**config.mk**
```make
export PLATFORM = asap7
export DESIGN_NAME = uart_tx_fifo_flat
export DESIGN_NICKNAME = d
export VERILOG_FILES = /design/src/rtl/uart_pkg.sv /design/src/rtl/uart_tx_fifo_if.sv /design/src/rtl/uart_edge_sync.sv /design/src/rtl/uart_tx_fifo.sv /design/src/flat_wrapper.sv
export SDC_FILE = /design/constraint.sdc
export NUM_CORES = 1
export LEC_CHECK = 0
export BUFFER_PORTS_ARGS = -buffer_cell BUFx3_ASAP7_75t_R
export CORE_UTILIZATION = 50
export CORNER = TC
export CTS_CLUSTER_SIZE = 28
export DETAILED_ROUTE_END_ITERATION = 7
export PLACE_DENSITY = 0.84
export SLEW_MARGIN = 20
export SYNTH_ARGS = -nofsm -noshare
export SYNTH_HDL_FRONTEND = slang
export SYNTH_HIERARCHICAL = 1
export SYNTH_MINIMUM_KEEP_SIZE = 0
export SYNTH_SLANG_ARGS = --single-unit
```
**constraint.sdc**
```tcl
# times in ps, capacitances in fF
create_clock -name Clock_In -period 340 [get_ports Clock_In]
set_input_delay 68 -clock Clock_In [delete_from_list [all_inputs] [get_ports Clock_In]]
set_output_delay 68 -clock Clock_In [all_outputs]
set_load 1 [all_outputs]
```
**src/rtl/uart_pkg.sv**
```systemverilog
// Shared constants and types for the UART transmit path.
package uart_pkg;

    localparam int UART_WIDTH       = 32;
    localparam int UART_FRAME_TICKS = 35;

    typedef enum logic [1:0] {
        IDLE,
        REQ,
        FRAME
    } tx_fifo_state_t;

    function automatic int max_int(input int a, input int b);
        return (a > b) ? a : b;
    endfunction

endpackage

```
**src/rtl/uart_tx_fifo_if.sv**
```systemverilog
// Host write port and transmitter handshake for the UART transmit FIFO.
interface uart_tx_fifo_if #(
    parameter int WIDTH = 32,
    parameter int DEPTH = 8
);
    localparam int CW = $clog2(DEPTH + 1);

    logic [WIDTH-1:0] wr_data;
    logic             wr_en;
    logic             Baud_Clk;
    logic             Tx_Load;
    logic [WIDTH-1:0] Data_In;
    logic             Tx_start;
    logic             full;
    logic             empty;
    logic [CW-1:0]    count;
    logic             tx_active;
    logic             overflow;
    logic             tx_fault;

    modport master (
        output wr_data, wr_en, Baud_Clk, Tx_Load,
        input  Data_In, Tx_start, full, empty, count, tx_active, overflow, tx_fault
    );

    modport slave (
        input  wr_data, wr_en, Baud_Clk, Tx_Load,
        output Data_In, Tx_start, full, empty, count, tx_active, overflow, tx_fault
    );

endinterface

```
**src/rtl/uart_edge_sync.sv**
```systemverilog
// Two-flop synchroniser for an asynchronous level, followed by a registered
// rising-edge pulse (three clocks from input edge to pulse).
module uart_edge_sync (
    input  logic clk,
    input  logic rst,
    input  logic level,
    output logic pulse
);

    logic meta;
    logic sync;
    logic sync_d;

    always_ff @(posedge clk) begin
        if (rst) begin
            meta   <= 1'b0;
            sync   <= 1'b0;
            sync_d <= 1'b0;
            pulse  <= 1'b0;
        end else begin
            meta   <= level;
            sync   <= meta;
            sync_d <= sync;
            pulse  <= sync & ~sync_d;
        end
    end

endmodule

```
**src/rtl/uart_tx_fifo.sv**
```systemverilog
// Word FIFO in front of the UART transmitter: requests a send of the head word,
// waits for Load, then paces the frame by counting baud ticks.
//
// state | meaning
// IDLE  | waiting for a buffered word
// REQ   | Tx_start high, head word on Data_In, waiting for Load
// FRAME | word accepted, counting baud ticks until the frame ends
module uart_tx_fifo
    import uart_pkg::*;
#(
    parameter int DEPTH       = 8,
    parameter int FRAME_TICKS = UART_FRAME_TICKS,
    parameter int REQ_TICKS   = 4
) (
    input  logic           Clock_In,
    input  logic           Reset,
    uart_tx_fifo_if.slave  bus
);

    localparam int WIDTH = UART_WIDTH;
    localparam int PW    = $clog2(DEPTH);
    localparam int CW    = $clog2(DEPTH + 1);
    localparam int TW    = $clog2(max_int(FRAME_TICKS, REQ_TICKS) + 1);

    logic [WIDTH-1:0] mem [DEPTH];
    logic [PW-1:0]    rd_ptr;
    logic [PW-1:0]    wr_ptr;
    logic [CW-1:0]    count_q;
    logic [CW-1:0]    count_next;
    logic             full_q;
    logic             empty_q;
    logic             overflow_q;
    logic             fault_q;
    logic [WIDTH-1:0] data_q;
    logic [TW-1:0]    tick_cnt;

    tx_fifo_state_t   state;
    tx_fifo_state_t   state_next;

    logic baud_tick;
    logic load_seen;
    logic push;
    logic pop;
    logic tick_clr;
    logic load_data;
    logic fault_set;

    uart_edge_sync u_baud_sync (
        .clk   (Clock_In),
        .rst   (Reset),
        .level (bus.Baud_Clk),
        .pulse (baud_tick)
    );

    uart_edge_sync u_load_sync (
        .clk   (Clock_In),
        .rst   (Reset),
        .level (bus.Tx_Load),
        .pulse (load_seen)
    );

    // A write while full is dropped even if a pop frees a slot this cycle.
    assign push = bus.wr_en && !full_q;

    always_comb begin
        state_next = state;
        pop        = 1'b0;
        tick_clr   = 1'b0;
        load_data  = 1'b0;
        fault_set  = 1'b0;
        case (state)
            IDLE: begin
                if (!empty_q) begin
                    load_data  = 1'b1;
                    tick_clr   = 1'b1;
                    state_next = REQ;
                end
            end
            REQ: begin
                if (load_seen) begin
                    pop        = 1'b1;
                    tick_clr   = 1'b1;
                    state_next = FRAME;
                end else if (baud_tick && tick_cnt == TW'(REQ_TICKS - 1)) begin
                    fault_set  = 1'b1;
                    state_next = IDLE;
                end
            end
            FRAME: begin
                if (baud_tick && tick_cnt == TW'(FRAME_TICKS - 1)) begin
                    state_next = IDLE;
                end
            end
            default: state_next = IDLE;
        endcase
    end

    always_comb begin
        count_next = count_q;
        case ({push, pop})
            2'b10:   count_next = count_q + 1'b1;
            2'b01:   count_next = count_q - 1'b1;
            default: count_next = count_q;
        endcase
    end

    always_ff @(posedge Clock_In) begin
        if (push) begin
            mem[wr_ptr] <= bus.wr_data;
        end
    end

    always_ff @(posedge Clock_In) begin
        if (Reset) begin
            state      <= IDLE;
            rd_ptr     <= '0;
            wr_ptr     <= '0;
            count_q    <= '0;
            full_q     <= 1'b0;
            empty_q    <= 1'b1;
            overflow_q <= 1'b0;
            fault_q    <= 1'b0;
            data_q     <= '0;
            tick_cnt   <= '0;
        end else begin
            state   <= state_next;
            count_q <= count_next;
            full_q  <= (count_next == CW'(DEPTH));
            empty_q <= (count_next == '0);
            if (push) begin
                wr_ptr <= wr_ptr + 1'b1;
            end
            if (pop) begin
                rd_ptr <= rd_ptr + 1'b1;
            end
            if (bus.wr_en && full_q) begin
                overflow_q <= 1'b1;
            end
            if (fault_set) begin
                fault_q <= 1'b1;
            end
            if (load_data) begin
                data_q <= mem[rd_ptr];
            end
            // Saturating so a stalled frame can never alias back to a short count.
            if (tick_clr) begin
                tick_cnt <= '0;
            end else if (baud_tick && tick_cnt != '1) begin
                tick_cnt <= tick_cnt + 1'b1;
            end
        end
    end

    assign bus.Data_In   = data_q;
    assign bus.Tx_start  = (state == REQ);
    assign bus.tx_active = (state != IDLE);
    assign bus.full      = full_q;
    assign bus.empty     = empty_q;
    assign bus.count     = count_q;
    assign bus.overflow  = overflow_q;
    assign bus.tx_fault  = fault_q;

endmodule
```
**src/flat_wrapper.sv**
```systemverilog
// flat-port wrapper written by rule: the top's interface ports become plain ports
module uart_tx_fifo_flat import uart_pkg::*;
#(
    parameter int DEPTH       = 8,
    parameter int FRAME_TICKS = UART_FRAME_TICKS,
    parameter int REQ_TICKS   = 4
)
  (Clock_In, Reset, bus_wr_data, bus_wr_en, bus_Baud_Clk, bus_Tx_Load, bus_Data_In, bus_Tx_start, bus_full, bus_empty, bus_count, bus_tx_active, bus_overflow, bus_tx_fault);
  uart_tx_fifo_if #(.DEPTH(DEPTH)) bus_i ();
  input  logic Clock_In;
  input  logic Reset;
  input wire logic [$bits(bus_i.wr_data)-1:0] bus_wr_data;
  input wire logic [$bits(bus_i.wr_en)-1:0] bus_wr_en;
  input wire logic [$bits(bus_i.Baud_Clk)-1:0] bus_Baud_Clk;
  input wire logic [$bits(bus_i.Tx_Load)-1:0] bus_Tx_Load;
  output wire logic [$bits(bus_i.Data_In)-1:0] bus_Data_In;
  output wire logic [$bits(bus_i.Tx_start)-1:0] bus_Tx_start;
  output wire logic [$bits(bus_i.full)-1:0] bus_full;
  output wire logic [$bits(bus_i.empty)-1:0] bus_empty;
  output wire logic [$bits(bus_i.count)-1:0] bus_count;
  output wire logic [$bits(bus_i.tx_active)-1:0] bus_tx_active;
  output wire logic [$bits(bus_i.overflow)-1:0] bus_overflow;
  output wire logic [$bits(bus_i.tx_fault)-1:0] bus_tx_fault;
  assign bus_i.wr_data = bus_wr_data;
  assign bus_i.wr_en = bus_wr_en;
  assign bus_i.Baud_Clk = bus_Baud_Clk;
  assign bus_i.Tx_Load = bus_Tx_Load;
  assign bus_Data_In = bus_i.Data_In;
  assign bus_Tx_start = bus_i.Tx_start;
  assign bus_full = bus_i.full;
  assign bus_empty = bus_i.empty;
  assign bus_count = bus_i.count;
  assign bus_tx_active = bus_i.tx_active;
  assign bus_overflow = bus_i.overflow;
  assign bus_tx_fault = bus_i.tx_fault;
  uart_tx_fifo #(.DEPTH(DEPTH), .FRAME_TICKS(FRAME_TICKS), .REQ_TICKS(REQ_TICKS)) u_core (.Clock_In(Clock_In), .Reset(Reset), .bus(bus_i));
endmodule
```
* Word-level counts from Yosys, hierarchy flattened
Memory sizes are Yosys's and may differ from the RTL's. A register that Yosys moved wholly into a read port is not among the register bits. Cells that the tools add are included.
Cells by class: reduce and logical (&&, ||, !) cells 11, mux-type cells 16, bitwise gates (word level) 4, $add $sub $neg 5, equality and inequality tests 11
Operators with widths (number):
- $mux W1 | 9
- $mux W2 | 4
- $pmux W4 S2 | 1
- $add A3 B1 Y3 const B | 2
- $add A6 B1 Y6 const B | 1
- $eq A6 B2 Y1 const B | 1
- $eq A6 B6 Y1 const B | 1
- $ne A6 B6 Y1 const B | 1
- $pmux W2 S3 | 1
- $logic_and A1 B1 Y1 | 5
- $add A4 B1 Y4 const B | 1
- $eq A2 B1 Y1 const B | 2
- $eq A2 B2 Y1 const B | 2
- $eq A4 B4 Y1 const B | 1
- $logic_not A4 Y1 | 1
- $sub A4 B1 Y4 const B | 1
- $ne A3 B1 Y1 const B | 1
- $reduce_and A3 Y1 | 1
- $and A1 B1 Y1 | 2
- $logic_not A2 Y1 | 1
- $ne A2 B1 Y1 const B | 1
- $ne A2 B2 Y1 const B | 1
- $not A1 Y1 | 2
- $pmux W1 S2 | 1
- 3 further kinds | 3
Word-level totals: memories 1, bits in registers 30, logic and storage cells 65, output and inout bits 42, memory bits (writable) 256, bits of input ports 37
Memory list:
- u_core.mem | words 8, bits a word 32, rd ports 1, clocked after memory_dff 1, wr ports 1, line uart_tx_fifo.sv:25 | logic [WIDTH-1:0] mem [DEPTH];

* Depth between registers and ports, before layout
Gate-level depths: netlist (run 1).
depth after elaboration 5, mapped depth 8, depth with buffers taken out 7

* Cells and area by module
Netlist (run 1), hierarchy kept.
Modules (own cells, without submodules):
- uart_tx_fifo | area an instance 200.198 um^2, instances 1, cells an instance 1563, sequential area each 90.396 um^2
- uart_edge_sync | area an instance 1.720 um^2, instances 2, cells an instance 10, sequential area each 1.166 um^2

* Least setup slack after synthesis (run 1)
Ideal clock, no wire load.
path type reg2reg, start point register u_core.state[0], end point register u_core.full_q (netlist: u_core/bus.full), cell stages (with the launch flop) 9, period minus slack after synthesis 335.9 ps, setup slack 4.1 ps, data required time 319.9 ps, library setup time 20.1 ps, arrival 315.8 ps, path buffers 1, cells stage by stage DFFHQNx1 > INVx1 > AND4x1 > BUFx3 > FAx1 > AND5x1 > AO21x1 > AO22x1 > AND3x2
Between the ends: word-level cells in the longest chain between the ends 5, elaborated cells between the ends (all ways) 6, those cells by class 4 x eq/ne; 2 x mux
Ends and longest elaborated chain:
- start: declaration | line uart_tx_fifo.sv:37 | tx_fifo_state_t state;
- start signal: assignment | line uart_tx_fifo.sv:126 | state <= state_next;
- $eq A2 B1 Y1 * | line uart_tx_fifo.sv:71 | case (state)
- $mux W1 * | line uart_tx_fifo.sv:71
- $eq A2 B1 Y1 / $eq A2 B2 Y1 (equally long branches) | line uart_tx_fifo.sv:100 | case ({push, pop})
- $pmux W4 S2 * | line uart_tx_fifo.sv:100
- $eq A4 B4 Y1 * | line uart_tx_fifo.sv:128 | full_q <= (count_next == CW'(DEPTH));
- end signal: assignment | line uart_tx_fifo.sv:128
- end: declaration | line uart_tx_fifo.sv:30 | logic full_q;
Mark *: on every way between the ends. The rest lies on a longest branch, timed or not. A chain may end at the register's enable or synchronous reset.

* Worst setup path after layout (run 1)
start point register u_core.full_q (netlist: u_core/bus.full), end point register u_core.full_q (netlist: u_core/bus.full)
Between the ends: word-level cells in the longest chain between the ends 5, elaborated cells between the ends (all ways) 6, those cells by class 3 x eq/ne; 1 x mux; 2 x reduce/logical
Ends and longest elaborated chain:
- $logic_not A1 Y1 * | line uart_tx_fifo.sv:63 | assign push = bus.wr_en && !full_q;
- $logic_and A1 B1 Y1 * | line uart_tx_fifo.sv:63
- $eq A2 B1 Y1 / $eq A2 B2 Y1 (equally long branches) | line uart_tx_fifo.sv:100
- $pmux W4 S2 * | line uart_tx_fifo.sv:100
- $eq A4 B4 Y1 * | line uart_tx_fifo.sv:128
Marks and branches as above.

==> out/qor.txt, run 1 <==
Seq cells post-synth = 318
main flop type after synthesis = DFFHQNx1
CTS Root Cell = BUFx4
Nets = 1698
post-synthesis sequential area ratio = 45.54%
dpl hpwl = 2114 µm
Comb pwr share = 20.2%
Row Count = 74
overflow left after global routing = 0
Worst Hold Class = in -> reg
synth unique cells = 37
worst slew pin tran = 158.8 ps
sequential share of power = 52.0%
Finished Core Util = 54.75%
commonest non-fill, non-tap cell in the layout = DFFHQNx1
skew final = 6.597 ps
leak pwr = 197.1 nW
M2 WL = 1449 µm
Worst path slowest cell = DFFHQNx1
net switching power = 0.8119 mW
Setup Total Neg Slack = 0 ps
critical-path cell list = NAND2x2 > AND4x1 > FAx1 > AND5x1 > AO21x1 > AO22x1 > AND3x2
Synth Net Count = 1621
worst endpoint required time = 429 ps
CTS max path bufs = 3
Clock Sinks = 318
Hold Fails Final Rpt = 0
Peak VDD IR = 4.252 mV
Horiz. Die Dim = 22.18 µm
routed via count = 13240
number of global-route vias before repair = 12090
H-tree depth = 2
P_int = 2.393 mW
biggest cell delay along the critical path = 69 ps
Synth warnings = 35
Slew Viols, Final = 0
Die Area = 492.0 µm²
I/O pin total = 79
Worst EP arrival = 414 ps
synthesis-to-layout area growth = 8.205%
Worst Path Max Fanout = 4
proportion of netlist area held by the largest area contributor = 45.54%
Cells after Synth = 1583
post-DR vias/cell = 7.223
CP endpoint kind = flop
Final Critical Period = 325.5 ps
Post-Syn Area = 203.6 µm²
DRC viols = 0
CP Launch Type = flop
M3 WL = 1775 µm
power share of the clock group = 27.8%
# hold bufs at CTS = 35
IO buf count = 78
# Max-Cap Violations = 0
fin crit share = 95.74%
Initial Utilization = 50.60%
antenna violation net count after detailed routing = 0
Detailed Route Iter0 Violations = 285
fraction of registers with async set/reset = 0%
RSZ-0062 raised after global routing = no
routability cong. = 0.5535
Setup Crit Path Kind = reg -> reg
# resized after CTS = 0
final setup vio count = 0
fillcell total = 1877
worst-skew pair later-pin latency = 99 ps
Mapped Avg Cell Area = 0.1286 µm²
post-CTS setup buffers = 0
Worst-path clk slew = 15 ps
top achievable clock speed = 3072 MHz
first-pass GRT wire length = 5845 µm
fraction of layout cells with a size suffix above 1 = 25.10%
total CTS buffers = 38
headroom to the max-slew limit = 50.38%
switching share of power = 25.33%
GRT Overall Usage = 9.098%
CTS tree = done
n_diodes = 0
Synth area leader = DFFHQNx1
drt wl/cell = 2.025 µm
pin count of the biggest net entering global routing = 67
top post-synthesis cells by area = DFFHQNx1 46%, AO21x1 9.8%, NOR2x1 9.8%
final wirelength = 3712 µm
die height = 22.18 µm
most frequent cells in the layout = 316 x DFFHQNx1, 229 x NOR2x1, 229 x AO21x1, 189 x INVx1, 165 x NAND2x1
core area = 402.4 µm²
pwr dens = 14540 mW/mm²
status = finished clean
DRT Pass-1 Iters = 4
WL M4 = 391 µm
layer usage:
metal,up-vias,track usage (%),share of wire (%)
M5,0,2.182,2.6
M6,0,0,0
M4,94,2.395,11
M2,7052,21.34,39
M7,-,0,0
M3,726,18.41,48
M1,5367,-,-
critical path, delay by kind of cell (launching register included):
family | cells | cell delay [ps]
AND/OR/NAND/NOR | 4 | 139
flip-flops | 1 | 69
AO/OA/AOI/OAI | 2 | 52
adder cells (fa/ha/maj) | 1 | 55
flip-flops by register name (all words and copies together) (netlist names), 2 cells and up:
| signal | cells |
|---|---|
| u_core/mem | 256 |
| u_core/bus.Data_In | 32 |
| u_core/tick_cnt | 6 |
| u_core/bus.count | 4 |
| u_core/rd_ptr | 3 |
| u_core/wr_ptr | 3 |
| u_core/state | 2 |
layout make-up:
type	instances	area [µm²]	area share, %
clock buffers	63	9.273	4.208
repair buffers	150	14.16	6.425
well taps	148	4.316	1.959
inverters	191	8.384	3.805
flip-flops and latches	318	92.77	42.10
clock inverters	2	0.1458	0.06617
multi-input cells	961	91.30	41.43
power groups by stage:
stage / Clock [mW] / Sequential, mW / Combinational [mW]
after detailed placement: 0 / 1.70 / 0.635
after global placement: 0 / 1.70 / 0.624
after floorplan: 0 / 1.69 / 0.560
after global routing: 0.934 / 1.68 / 0.684
after CTS: 0.896 / 1.67 / 0.646
final: 0.890 / 1.67 / 0.647
synth_stat cells, drive strengths merged (3+ instances only):
library cell and n:
AND2 18, AND3 9, AND4 7, AO21 229
AO32 32, BUF 113, DFFHQN 318, INV 191
NAND2 166, NOR2 233, OA21 35, OA211 131
OAI21 3, OR2 4, OR3 71, OR4 4
XNOR2 7
logic make-up after synthesis:
group | share of synthesized area [%]
xor gates and xnor gates | 0.6301
adders and majority gates | 0.1002
DFF | 45.54
AOI/OAI and AO/OA | 21.62
and+or+nand+nor | 22.48
buffers and inverters | 9.630
final timing paths:
| check | cells after the start | slack [ps] | start | to |
|---|---|---|---|---|
| hold reg to reg | 1 | 49 | u_core/u_baud_sync/meta | u_core/u_baud_sync/sync |
| setup / recovery | 7 | 14 | u_core/bus.full | u_core/bus.full |
| hold / removal | 4 | 11 | Reset | u_core/wr_ptr[2] |
| setup reg to reg | 7 | 14 | u_core/bus.full | u_core/bus.full |
through the flow:
stage	setup slack, ps	total power, mW	cell area (µm²)	instances	hold slack [ps]
after floorplan	4.075	2.248	203.6	1583	47.69
after global placement	4.557	2.322	208.2	1731	49.07
after detailed placement	0.9062	2.337	208.2	1731	49.24
after CTS	19.98	3.211	220.2	1831	1.807
after global routing	5.829	3.297	220.3	1833	3.540
final	14.47	3.205	220.3	1833	10.77
(Power assumes the default switching activity.)
==> run 2: changes to the inputs <==
--- a/config.mk
+++ b/config.mk
@@ -5,12 +5,13 @@
 export SDC_FILE = /design/constraint.sdc
 export NUM_CORES = 1
 export LEC_CHECK = 0
-export BUFFER_PORTS_ARGS = -buffer_cell BUFx3_ASAP7_75t_R
+export BUFFER_PORTS_ARGS = -buffer_cell BUFx2_ASAP7_75t_R
 export CORE_UTILIZATION = 50
 export CORNER = TC
 export CTS_CLUSTER_SIZE = 28
 export DETAILED_ROUTE_END_ITERATION = 7
-export PLACE_DENSITY = 0.84
+export PLACE_DENSITY = 0.82
+export SKIP_CTS_REPAIR_TIMING = 1
 export SLEW_MARGIN = 20
 export SYNTH_ARGS = -nofsm -noshare
 export SYNTH_HDL_FRONTEND = slang
==> run 2 against run 1 <==
  * Via count rose by 0.11%
  * Clock-buffer cell count increased by 6
  * Die area stayed put
  * Combinational power shrank 1%
  * Non-clock buffer count fell by 10
  * The run now ends with negative setup slack unresolved
  * Maximum frequency down 4.9%
  * Critical path depth down 2
  * Sequential share of layout area rose by 0.23 points
  * Cell count barely moved
  * Clock power is 6.1% higher
  * Critical endpoint is now u_core/bus.Data_In[25]
  * Sequential power about the same
  * Wire length fell by 0.65%
==> out/qor.txt, run 2 (same netlist as run 1, synthesis figures left out) <==
final setup vio count = 2
IO buf count = 78
Die Area = 492.0 µm²
leak pwr = 191.4 nW
first-pass GRT wire length = 5845 µm
placed insts = 1721
total CTS buffers = 40
biggest cell delay along the critical path = 76 ps
core area = 402.4 µm²
Final Critical Period = 342.1 ps
synthesis-to-layout area growth = 7.625%
power share of the clock group = 29.1%
top achievable clock speed = 2923 MHz
Horiz. Die Dim = 22.18 µm
net switching power = 0.8333 mW
CTS Root Cell = BUFx4
failing checks = negative setup slack
critical-path cell list = BUFx24 > NAND2x1 > OA211x2 > OR3x1 > AO32x1
Placed Area = 205.9 µm²
I/O pin total = 79
Hold Fails Final Rpt = 0
Worst-path clk slew = 16 ps
routed via count = 13250
post-DR vias/cell = 7.234
Nets = 1690
PnR worst setup slack = -2.143 ps
die height = 22.18 µm
fin crit share = 100.6%
sequential share of power = 51.3%
routability cong. = 0.5220
commonest non-fill, non-tap cell in the layout = DFFHQNx1
RSZ-0062 raised after global routing = no
Clock Sinks = 318
Row Count = 74
P_int = 2.415 mW
GR M2 Demand/Resource = 21.37%
overflow left after global routing = 0
Worst Hold Class = in -> reg
DRC viols = 0
CP Launch Type = flop
Setup Total Neg Slack = -2.978 ps
H-tree depth = 2
Worst path slowest cell = DFFHQNx3
Reg2Reg Depth = 5
final instance area = 219.2 µm²
drt wl/cell = 2.013 µm
# Max-Cap Violations = 0
Fin Hold WS = 18.89 ps
headroom to the max-slew limit = 13.22%
fraction of layout cells with a size suffix above 1 = 25.06%
worst-skew pair later-pin latency = 99 ps
CP endpoint kind = flop
Reg with most FFs = u_core/mem
most frequent cells in the layout = 316 x DFFHQNx1, 229 x NOR2x1, 229 x AO21x1, 189 x INVx1, 165 x NAND2x1
CTS tree = done
Setup Crit Path Kind = reg -> reg
Worst Path Max Fanout = 163
Hold Crit Depth = 3
GRT Overall Usage = 9.060%
CTS max path bufs = 3
Peak VDD IR = 4.056 mV
switching share of power = 25.65%
max reg flops = 256
grt peak-use layer = M2
final wirelength = 3688 µm
M3 Use GR = 18.39%
worst endpoint required time = 421 ps
grt M4 use = 2.467%
final non-filler cell total = 1832
n_diodes = 0
worst slew pin tran = 277.7 ps
status = finished, violations left
Slew Viols, Final = 0
number of global-route vias before repair = 12230
Worst EP arrival = 423 ps
Initial Utilization = 50.60%
pwr dens = 14820 mW/mm²
Detailed Route Iter0 Violations = 308
Power Total = 3.249 mW
pin count of the biggest net entering global routing = 164
skew final = 8.193 ps
Comb pwr share = 19.6%
dpl hpwl = 2012 µm
DRT Pass-1 Iters = 4
antenna violation net count after detailed routing = 0
[run 2: changes by cell type in the layout (fill, tap and decap cells not counted), moves of 2 or more]
cell / delta
BUFx3: -80
BUFx2: +77
BUFx6f: -7
BUFx4f: +5
BUFx8: +2
[run 2: layout make-up]
| type | instances | area (µm²) |
|---|---|---|
| Clock buffer | 69 | 9.900 |
| Sequential cell | 318 | 92.77 |
| Tap cell | 148 | 4.316 |
| Multi-Input combinational cell | 961 | 91.30 |
| Timing Repair Buffer | 140 | 11.85 |
| Inverter | 191 | 8.384 |
| Clock inverter | 5 | 0.6415 |
| Fill cell | 1891 | 183.3 |
[run 2: power groups by stage]
stage	logic [mW]	clock network, mW	registers [mW]
floorplan	0.560	0	1.69
global placement	0.614	0	1.70
detailed placement	0.625	0	1.70
CTS	0.630	0.954	1.67
global route	0.675	0.989	1.68
finish	0.638	0.944	1.67
[run 2: stage by stage]
stage          utilization (%)  setup slack [ps]
2_1_floorplan                -             4.075
3_3_place_gp             51.17             6.301
3_5_place_dp             51.17            -2.447
4_1_cts                  53.79             16.25
5_1_grt                  54.46             3.734
6_report                 54.46            -2.143
[run 2: per-layer routing]
| metal | wire length (µm) | part of all wire, % |
|---|---|---|
| M7 | 0 | 0 |
| M6 | 0 | 0 |
| M5 | 97 | 2.6 |
| M4 | 373 | 10 |
| M3 | 1760 | 48 |
| M2 | 1457 | 40 |
[run 2: path summary, 6_finish.rpt]
check	start	end	slack, ps
hold reg to reg	u_core/u_baud_sync/meta	u_core/u_baud_sync/sync	48
setup / recovery	u_core/rd_ptr[0]	u_core/bus.Data_In[25]	-2
setup reg to reg	u_core/rd_ptr[0]	u_core/bus.Data_In[25]	-2
hold / removal	bus_wr_data[14]	u_core/mem[3][14]	19
[run 2: critical path: cells and delay by family (launching register included)]
kind                   cells  cell delay, ps
AND/OR/NAND/NOR            2              67
AO/OA/AOI/OAI              2              58
buffers and inverters      1              39
flip-flops                 1              76
